$ cat config.mk
export PLATFORM = ihp-sg13g2
export DESIGN_NAME = seq_divider_flat
export DESIGN_NICKNAME = d
export VERILOG_FILES = /design/src/rtl/seq_divider_if.sv /design/src/rtl/seq_divider.sv /design/src/flat_wrapper.sv
export SDC_FILE = /design/constraint.sdc
export NUM_CORES = 1
export LEC_CHECK = 0
export ABC_AREA = 1
export BUFFER_PORTS_ARGS = -buffer_cell sg13g2_buf_2
export CAP_MARGIN = 20
export CORE_MARGIN = 22
export CORE_UTILIZATION = 50
export DETAILED_ROUTE_END_ITERATION = 12
export PLACE_DENSITY = 0.68
export SKIP_CTS_REPAIR_TIMING = 1
export SLEW_MARGIN = 15
export SYNTH_ARGS = -nofsm -noshare
export SYNTH_HDL_FRONTEND = slang
export SYNTH_SLANG_ARGS = --single-unit
$ cat constraint.sdc
create_clock -name clock -period 8.5 [get_ports clock]
set_input_delay 0.85 -clock clock [delete_from_list [all_inputs] [get_ports clock]]
set_output_delay 0.85 -clock clock [all_outputs]
set_load 0.03 [all_outputs]
$ cat src/rtl/seq_divider_if.sv
// Handshake and operand/result bundle between the ALU datapath and the sequential divider.
interface seq_divider_if #(
    parameter int unsigned WIDTH = 32
);
    logic                 start;
    logic [WIDTH-1:0]     dividend;
    logic [WIDTH-1:0]     divisor;
    logic                 busy;
    logic                 done;
    logic                 div_by_zero;
    logic [2*WIDTH-1:0]   result;

    modport master (
        output start, dividend, divisor,
        input  busy, done, div_by_zero, result
    );

    modport slave (
        input  start, dividend, divisor,
        output busy, done, div_by_zero, result
    );
endinterface

$ cat src/rtl/seq_divider.sv
// Multi-cycle signed restoring divider; returns {remainder, quotient} with
// truncation toward zero and the remainder carrying the dividend's sign.
module seq_divider #(
    parameter int unsigned WIDTH = 32
) (
    input  logic          clock,
    input  logic          reset,
    seq_divider_if.slave  bus
);
    localparam int unsigned CNT_W = $clog2(WIDTH) + 1;

    localparam logic [1:0] S_IDLE = 2'd0;
    localparam logic [1:0] S_RUN  = 2'd1;
    localparam logic [1:0] S_FIX  = 2'd2;
    localparam logic [1:0] S_DONE = 2'd3;

    logic [1:0]           state, state_nxt;
    logic [CNT_W-1:0]     cnt, cnt_nxt;
    logic                 sa, sa_nxt;
    logic                 sb, sb_nxt;
    logic [WIDTH-1:0]     rem, rem_nxt;
    logic [WIDTH-1:0]     quo, quo_nxt;
    logic [WIDTH-1:0]     dsr, dsr_nxt;
    logic                 busy_q, busy_nxt;
    logic                 done_q, done_nxt;
    logic                 dbz_q, dbz_nxt;
    logic [2*WIDTH-1:0]   result_q, result_nxt;
    logic [WIDTH:0]       shifted;
    logic [WIDTH:0]       diff;

    // Magnitude in WIDTH bits; the most negative value wraps onto itself and reads as unsigned 2^(WIDTH-1).
    function automatic logic [WIDTH-1:0] mag(input logic [WIDTH-1:0] v);
        return v[WIDTH-1] ? WIDTH'(-v) : v;
    endfunction

    assign shifted = {rem, quo[WIDTH-1]};
    assign diff    = shifted - {1'b0, dsr};

    always_comb begin
        state_nxt  = state;
        cnt_nxt    = cnt;
        sa_nxt     = sa;
        sb_nxt     = sb;
        rem_nxt    = rem;
        quo_nxt    = quo;
        dsr_nxt    = dsr;
        done_nxt   = 1'b0;
        dbz_nxt    = dbz_q;
        result_nxt = result_q;

        case (state)
            S_IDLE: begin
                if (bus.start) begin
                    if (bus.divisor == '0) begin
                        state_nxt  = S_DONE;
                        result_nxt = {bus.dividend, {WIDTH{1'b1}}};
                        dbz_nxt    = 1'b1;
                    end else begin
                        state_nxt = S_RUN;
                        sa_nxt    = bus.dividend[WIDTH-1];
                        sb_nxt    = bus.divisor[WIDTH-1];
                        quo_nxt   = mag(bus.dividend);
                        dsr_nxt   = mag(bus.divisor);
                        rem_nxt   = '0;
                        cnt_nxt   = '0;
                        dbz_nxt   = 1'b0;
                    end
                end
            end
            S_RUN: begin
                if (!diff[WIDTH]) begin
                    rem_nxt = diff[WIDTH-1:0];
                    quo_nxt = {quo[WIDTH-2:0], 1'b1};
                end else begin
                    rem_nxt = shifted[WIDTH-1:0];
                    quo_nxt = {quo[WIDTH-2:0], 1'b0};
                end
                cnt_nxt = cnt + CNT_W'(1);
                if (cnt == CNT_W'(WIDTH - 1)) begin
                    state_nxt = S_FIX;
                end
            end
            S_FIX: begin
                result_nxt = {(sa ? WIDTH'(-rem) : rem),
                              ((sa ^ sb) ? WIDTH'(-quo) : quo)};
                done_nxt   = 1'b1;
                state_nxt  = S_DONE;
            end
            S_DONE: begin
                // Arriving from FIX the pulse is already up; a divide-by-zero raises it here instead.
                done_nxt  = ~done_q;
                state_nxt = S_IDLE;
            end
            default: begin
                state_nxt = S_IDLE;
            end
        endcase

        busy_nxt = (state_nxt == S_RUN) || (state_nxt == S_FIX);
    end

    always_ff @(posedge clock) begin
        if (reset) begin
            state    <= S_IDLE;
            cnt      <= '0;
            sa       <= 1'b0;
            sb       <= 1'b0;
            rem      <= '0;
            quo      <= '0;
            dsr      <= '0;
            busy_q   <= 1'b0;
            done_q   <= 1'b0;
            dbz_q    <= 1'b0;
            result_q <= '0;
        end else begin
            state    <= state_nxt;
            cnt      <= cnt_nxt;
            sa       <= sa_nxt;
            sb       <= sb_nxt;
            rem      <= rem_nxt;
            quo      <= quo_nxt;
            dsr      <= dsr_nxt;
            busy_q   <= busy_nxt;
            done_q   <= done_nxt;
            dbz_q    <= dbz_nxt;
            result_q <= result_nxt;
        end
    end

    assign bus.busy        = busy_q;
    assign bus.done        = done_q;
    assign bus.div_by_zero = dbz_q;
    assign bus.result      = result_q;
endmodule
$ cat src/flat_wrapper.sv
// flat-port wrapper written by rule: the top's interface ports become plain ports
module seq_divider_flat 
#(
    parameter int unsigned WIDTH = 32
)
  (clock, reset, bus_start, bus_dividend, bus_divisor, bus_busy, bus_done, bus_div_by_zero, bus_result);
  seq_divider_if #(.WIDTH(WIDTH)) bus_i ();
  input  logic clock;
  input  logic reset;
  input wire logic [$bits(bus_i.start)-1:0] bus_start;
  input wire logic [$bits(bus_i.dividend)-1:0] bus_dividend;
  input wire logic [$bits(bus_i.divisor)-1:0] bus_divisor;
  output wire logic [$bits(bus_i.busy)-1:0] bus_busy;
  output wire logic [$bits(bus_i.done)-1:0] bus_done;
  output wire logic [$bits(bus_i.div_by_zero)-1:0] bus_div_by_zero;
  output wire logic [$bits(bus_i.result)-1:0] bus_result;
  assign bus_i.start = bus_start;
  assign bus_i.dividend = bus_dividend;
  assign bus_i.divisor = bus_divisor;
  assign bus_busy = bus_i.busy;
  assign bus_done = bus_i.done;
  assign bus_div_by_zero = bus_i.div_by_zero;
  assign bus_result = bus_i.result;
  seq_divider #(.WIDTH(WIDTH)) u_core (.clock(clock), .reset(reset), .bus(bus_i));
endmodule
# Yosys cells after proc, flatten, opt, wreduce, memory -nomap -nowiden

Cells that the tools add are included.

Flip-flop bits (word level): 173
Input port bits: 67
Output and inout port bits: 67

Add/sub/neg operators: 6
Equality and inequality tests: 9
Multiplexer cells: 24
Bitwise gates (word level): 3
Reductions and logical operators: 9

Operators by type and width:

| kind                                                 | number |
|---|---|
| two-way mux 32 bit                                   | 9 |
| two-way mux 64 bit                                   | 2 |
| negation 32 bit                                      | 4 |
| case mux 32 bit (2 select lines)                     | 2 |
| case mux 64 bit (2 select lines)                     | 1 |
| subtractor 33 x 32 -> 33 bit                         | 1 |
| zero test 32 bit                                     | 1 |
| two-way mux 6 bit                                    | 2 |
| case mux 6 bit (2 select lines)                      | 1 |
| AND reduction 3 bit                                  | 3 |
| case mux 2 bit (4 select lines)                      | 1 |
| adder 6 x 1 -> 6 bit (second input constant)         | 1 |
| equality test 2 bit (second input constant)          | 3 |
| equality test 6 x 5 -> 1 bit (second input constant) | 1 |
| two-way mux 2 bit                                    | 3 |
| equality test 2 x 1 -> 1 bit (second input constant) | 2 |
| != test 2 bit (second input constant)                | 2 |
| nonzero test 2 bit                                   | 2 |
| zero test 2 bit                                      | 1 |
| two-way mux 1 bit                                    | 2 |
| != test 2 x 1 -> 1 bit (second input constant)       | 1 |
| NOT 1 bit                                            | 2 |
| case mux 1 bit (2 select lines)                      | 1 |
| AND reduction 2 bit                                  | 1 |
| other kinds (2)                                      | 2 |

# Depth between registers and ports, before layout

Gate-level depths: netlist (run 1).

Depth in word-level cells: 6
Gate-level depth with buffers: 42
Gate-level depth less buffers: 40

# Worst setup path before layout (run 1)

OpenSTA, ideal clock, no wires.

Kind: input to register
Start point: input bus_divisor[0]
End point: register u_core.result_q[16], in the netlist u_core.bus.result[16]
Data arrival time: 3.548 ns
Required time: 8.376 ns
Slack: 4.828 ns
Stages: 36
Path buffers: 2
Cells stage by stage: or3_1 or2_1 nor4_2 nand3_1 nor2_2 inv_1 nor3_2 nand2_2 nor2_2 inv_1 nor2_2 inv_1 nor3_2 nand2b_2 nor2_1 inv_1 nor2_2 inv_1 nor3_2 nand2b_2 nor3_2 nand2b_2 nor2_1 nand2b_2 nor2_2 inv_1 or3_1 nor2_2 inv_2 nor3_2 nor2_2 inv_2 buf_8 buf_4 o21ai_1 a21oi_1

RTL lines:

| item                   | line               | RTL |
|---|---|---|
| start: declaration     | flat_wrapper.sv:12 | `input wire logic [$bits(bus_i.divisor)-1:0] bus_divisor;` |
| end signal: assignment | seq_divider.sv:126 | `result_q <= result_nxt;` |
| end: declaration       | seq_divider.sv:27  | `logic [2*WIDTH-1:0] result_q, result_nxt;` |

==> results.md, run 1 <==
- Status: finished with violations
- Violated checks: fanout limit
- Worst Setup End Kind: flop
- Pwr Density: 119 nW/um^2
- Final ANT Viol Nets: 0
- DRC: 0
- Clock sink count: 173
- Clock buffer count from CTS: 49
- RSZ-0062 raised after global routing: false
- CTS tree: done
- Placed cells: 1917
- Max-fanout violation count: 1
- Max_slew headroom: 83.2%
- Final Cycle Share: 57.4%
- HPWL Detailed: 36300 um
- LEAKAGE: 1160 nW
- Root Driver: buf_8
- Top_reg_cell synth: dfrbpq_1
- Max-Cap Viols: 0
- CP peak stage delay: 0.20 ns
- CP required: 8.74 ns
- Die Ht: 250 um
- Final-stage net count: 2035
- Ant. Diodes: 0
- Die Area: 62300 um^2
- Slew Limit Fails: 0
- Die width: 250 um
- Initial Utilization: 50.4%
- Fin Hold WS: 0.297 ns
- Synth warn: 1
- Crit-path slowest cell: buf_1
- Crit start category: primary input
- Via/cell ratio: 5.76
- Critical Path AT: 5.12 ns
- VDD IR max: 2.62 mV
- Latest clock arrival within the worst-skew pair: 0.38 ns
- I/O pins: 134
- Largest net degree at the start of global routing: 17
- H-tree Lvls: 5
- Synth Register Bits: 173
- Fmax achieved: 0.205 GHz
- Total track usage: 9.56%
- Measured slew at the worst slew-check pin: 0.422 ns
- Clk_skew: 0.00861 ns
- Yosys top cell area share: 40.1%
- Most common library cells after synthesis: a21oi_1, nand2_1, o21ai_1
- Area Overhead vs Synth: 18.5%
- Via count: 11400
- Final Critical Period: 4.88 ns
- Vias in the first global route: 11300
- Buffers on Ports: 133
- Final setup fails: 0
- Largest area contributor in the netlist: dfrbpq_1
- Crit Path Max Fanout: 8
- Core Box Area: 41900 um^2
- WL per Instance: 22.8 um
- Fin Setup TNS: 0 ns
- Gr ovfl total: 0
- Antenna violations before repair: 0
- Drt pass-1 iters: 4
- Num rows: 54
- First-pass GRT wire length: 70800 um
- Cell Area, Synth: 21200 um^2
- Non-Filler Instances: 1979
- Synth top area cells: dfrbpq_1, a21oi_1, o21ai_1
- Synth Instances: 1592
- Class of the most critical setup path: primary input to flop
- Sequential fraction of the synthesis area: 40.1%
- Worst-path clk slew: 0.03 ns
- Total routed wirelength: 45100 um
- Final Hold Fails: 0
- DR iter-0 viols: 553
- TAP cells: 0
- Avg Cell Area, Syn: 13.3 um^2
- Count leader, synth: a21oi_1
- HP Class: flop to flop
- Filler instances: 2416
- Clk buf depth: 3
- Synth cell types: 35
- GPL Wtd Cong: 0.502
- Share of cells above drive strength 1: 12.9%
## flip-flops by register name, indices dropped and copies added (netlist names)
signal and count:
u_core.cnt 6, u_core.bus.done 1, u_core.bus.result 64, u_core.sb 1, u_core.bus.busy 1, u_core.sa 1, u_core.bus.div_by_zero 1, u_core.rem 32
u_core.dsr 32, u_core.state 2, u_core.quo 32
## layer usage
| metal | GRT usage, % | vias up | wire, um |
|---|---|---|---|
| Metal5 | 0 | - | 3 |
| Metal4 | 0.142 | 2 | 1390 |
| Metal3 | 15.5 | 247 | 20400 |
| Metal2 | 23.5 | 5052 | 23300 |
| Metal1 | - | 6094 | - |
## per-stage QoR
stage               cell area, um^2  util (%)  setup slack, ns  power, mW
global placement              23500      56.0             3.40       2.11
floorplan                     22400         -             4.83       1.97
CTS                           25100      59.8             3.62       2.98
detailed placement            23500      56.0             3.25       2.13
finish                        25100      59.8             3.62       2.98
global route                  25100      59.8             3.07       3.15
## placed cells by master, fill, tap and decap left out, types with 16 or more instances in the layout
master,synthesis,routed
a21oi_1,279,279
a22oi_1,43,43
buf_1,57,129
buf_16,0,16
buf_2,33,133
buf_8,8,33
dfrbpq_1,173,173
inv_1,116,129
nand2_1,192,192
nand2b_1,24,24
nand3_1,47,47
nor2_1,152,152
nor2_2,29,29
nor3_1,73,73
o21ai_1,185,185
tiehi,1,173
xnor2_1,43,43
xor2_1,25,25
## power by group
part	internal [mW]	total, mW	switching [mW]
logic	0.299	0.879	0.580
registers	1.20	1.26	0.0558
clock network	0.563	0.839	0.275
total	2.06	2.98	0.910
## cells by family after synthesis
logic type	count (synthesis)	synth area share (%)
AND/OR/NAND/NOR	595	24.0
AO/OA/AOI/OAI	516	22.7
buffers and inverters	239	8.48
flip-flops	173	40.1
XOR/XNOR	68	4.67
other	1	0.0343
## cell type report
class | instances | area, um^2 | share of cell area [%]
repair buffers | 262 | 2140 | 8.55
flip-flops and latches | 173 | 8480 | 33.8
tie cells | 173 | 1260 | 5.01
inverters | 130 | 733 | 2.93
clock inverters | 13 | 70.8 | 0.282
multi-input cells | 1179 | 10900 | 43.4
clock buffers | 49 | 1500 | 6.00
## path summary, 6_finish.rpt
kind / slack, ns / startpoint / cells after the start / endpoint
max: 3.62 / bus_divisor[0] / 42 / u_core.bus.result[38]
min: 0.30 / u_core.bus.done / 1 / u_core.bus.done
max reg2reg: 4.73 / u_core.rem[0] / 41 / u_core.rem[5]
min reg2reg: 0.30 / u_core.bus.done / 1 / u_core.bus.done
## critical path: cells and delay by family
| kind | cells | cell delay (ns) |
|---|---|---|
| buf+inv | 16 | 1.69 |
| simple gates | 24 | 2.38 |
| compound gates | 2 | 0.17 |
No activity file was read; power rests on OpenSTA's default activity.
==> run 2, diff against run 1 <==
- clock period: 8.5 -> 4.72 ns (I/O delays scaled with it)
==> run 2 against run 1 <==
Net effect: the flow still finishes with violations (fanout limit); routed wire length down 1.9%; critical path type unchanged; worst hold slack worse by 0.016 ns; global-route usage down 0.18 points; final cell count about the same; worst setup slack worse by 2.7 ns; flip-flop and latch count unchanged.
==> results.md, run 2 (synthesized netlist as in run 1, its figures left out) <==
- Final Hold Fails: 0 (unchanged)
- Clock buffer count from CTS: 49 (unchanged)
- GPL Wtd Cong: 0.514 (was 0.502)
- Die width: 250 um (unchanged)
- Critical Path Start: bus_divisor[0] (unchanged)
- Metal3 routed WL: 20300 um (was 20400 um)
- CTS tree: done (unchanged)
- Status: finished with violations (unchanged)
- Via/cell ratio: 5.68 (was 5.76)
- Worst Setup End Kind: flop (unchanged)
- Final setup fails: 0 (unchanged)
- Design Area, Final: 25100 um^2 (about the same)
- HPWL Detailed: 35700 um (was 36300 um)
- Max_slew headroom: 84.8% (was 83.2%)
- Clk buf depth: 3 (unchanged)
- Final Critical Period: 3.76 ns
- Vias in the first global route: 11000 (was 11300)
- Max-fanout violation count: 1 (unchanged)
- TAP cells: 0 (unchanged)
- Area Overhead vs Synth: 18.4% (was 18.5%)
- Die Ht: 250 um (unchanged)
- Via count: 11200 (was 11400)
- Total power after layout: 5.35 mW (was 2.98 mW)
- Crit start category: primary input (unchanged)
- Class of the most critical setup path: primary input to flop (unchanged)
- Final-stage net count: 2034 (was 2035)
- Clk_skew: 0.00662 ns (was 0.00861 ns)
- RSZ-0062 raised after global routing: false (unchanged)
- Max-Cap Viols: 0 (unchanged)
- Final ANT Viol Nets: 0 (unchanged)
- Metal4 WL: 1040 um (was 1390 um)
- I/O pins: 134 (unchanged)
- Final Cycle Share: 79.7%
- Slew Limit Fails: 0 (unchanged)
- Antenna violations before repair: 0 (unchanged)
- CP peak stage delay: 0.20 ns (about the same)
- Clock sink count: 173 (unchanged)
- Violated checks: fanout limit (unchanged)
- Crit path top cell by count: nor2_2
- HP Class: flop to flop (unchanged)
- Fin Setup TNS: 0 ns (unchanged)
- Crit-path slowest cell: buf_1 (unchanged)
- Initial Utilization: 50.4% (unchanged)
- CP required: 4.96 ns (was 8.74 ns)
- Max FFs per register: 64 (unchanged)
- LEAKAGE: 1160 nW (about the same)
- FF-to-FF Start: u_core.rem[0] (unchanged)
- Critical Path AT: 4.01 ns (was 5.12 ns)
- DR iter-0 viols: 526 (was 553)
- Die Area: 62300 um^2 (unchanged)
- First-pass GRT wire length: 69400 um (was 70800 um)
- Total track usage: 9.38% (was 9.56%)
- Fin util: 59.7% (was 59.8%)
- Worst-path clk slew: 0.03 ns (about the same)
- Pwr Density: 213 nW/um^2 (was 119 nW/um^2)
- Share of cells above drive strength 1: 12.9% (about the same)
- VDD IR max: 12.2 mV (was 2.62 mV)
- Crit Path Max Fanout: 8 (unchanged)
- H-tree Lvls: 5 (unchanged)
- Wire length on Metal2: 22800 um (was 23300 um)
- Num rows: 54 (unchanged)
- DRC: 0 (unchanged)
- Gr ovfl total: 0 (unchanged)
- Area after DPL: 23500 um^2 (about the same)
- WL per Instance: 22.4 um (was 22.8 um)
- Commonest non-fill, non-tap cell in the layout: a21oi_1 (unchanged)
- Hold path start: u_core.bus.done (unchanged)
- Root Driver: buf_8 (unchanged)
- Ant. Diodes: 0 (unchanged)
- Total routed wirelength: 44200 um (was 45100 um)
- Measured slew at the worst slew-check pin: 0.381 ns (was 0.422 ns)
- Buffers on Ports: 133 (unchanged)
- Most frequent cells in the layout: a21oi_1, nand2_1, o21ai_1 (unchanged)
- Drt pass-1 iters: 4 (unchanged)
- Largest net degree at the start of global routing: 17 (unchanged)
- Latest clock arrival within the worst-skew pair: 0.37 ns (was 0.38 ns)
- Fmax achieved: 0.266 GHz
- Core Box Area: 41900 um^2 (unchanged)
[run 2: cell type report]
cell class                      instances  area [um^2]
Multi-Input combinational cell       1179        10900
Clock inverter                         13         70.8
Tie cell                              173         1260
Clock buffer                           49         1500
Sequential cell                       173         8480
Inverter                              130          733
Fill cell                            2417        16900
Timing Repair Buffer                  261         2140
[run 2: stage by stage]
stage	cells	setup slack, ns	hold WS [ns]
2_1_floorplan	1764	1.43	0.279
3_3_place_gp	1916	0.685	0.270
3_5_place_dp	1916	0.560	0.281
4_1_cts	1978	0.941	0.285
5_1_grt	1978	0.382	0.284
6_report	1978	0.957	0.282
[run 2: routing by layer]
metal | global-route usage (%) | vias up | part of all wire, %
Metal5 | 0 | - | 0.11
Metal4 | 0.0212 | 2 | 2.4
Metal3 | 15.5 | 220 | 46
Metal2 | 22.8 | 4916 | 52
Metal1 | - | 6092 | -
[run 2: worst max-delay path, delay by kind of cell]
| family | cells | cell delay, ns |
|---|---|---|
| compound gates | 2 | 0.18 |
| buf+inv | 11 | 0.95 |
| simple gates | 24 | 2.37 |
[run 2: path summary, 6_finish.rpt]
| path | to | slack [ns] | depth (start not counted) |
|---|---|---|---|
| worst max-delay path | u_core.bus.result[55] | 0.96 | 37 |
| worst min-delay path | u_core.bus.done | 0.28 | 1 |
| worst max register to register | u_core.rem[5] | 0.99 | 41 |
| worst min register to register | u_core.bus.done | 0.28 | 1 |
[run 2: where the power goes]
group          switching (mW)  total, mW  internal, mW
Clock                   0.496       1.51          1.01
Combinational            1.03       1.57         0.539
Sequential             0.0976       2.26          2.16
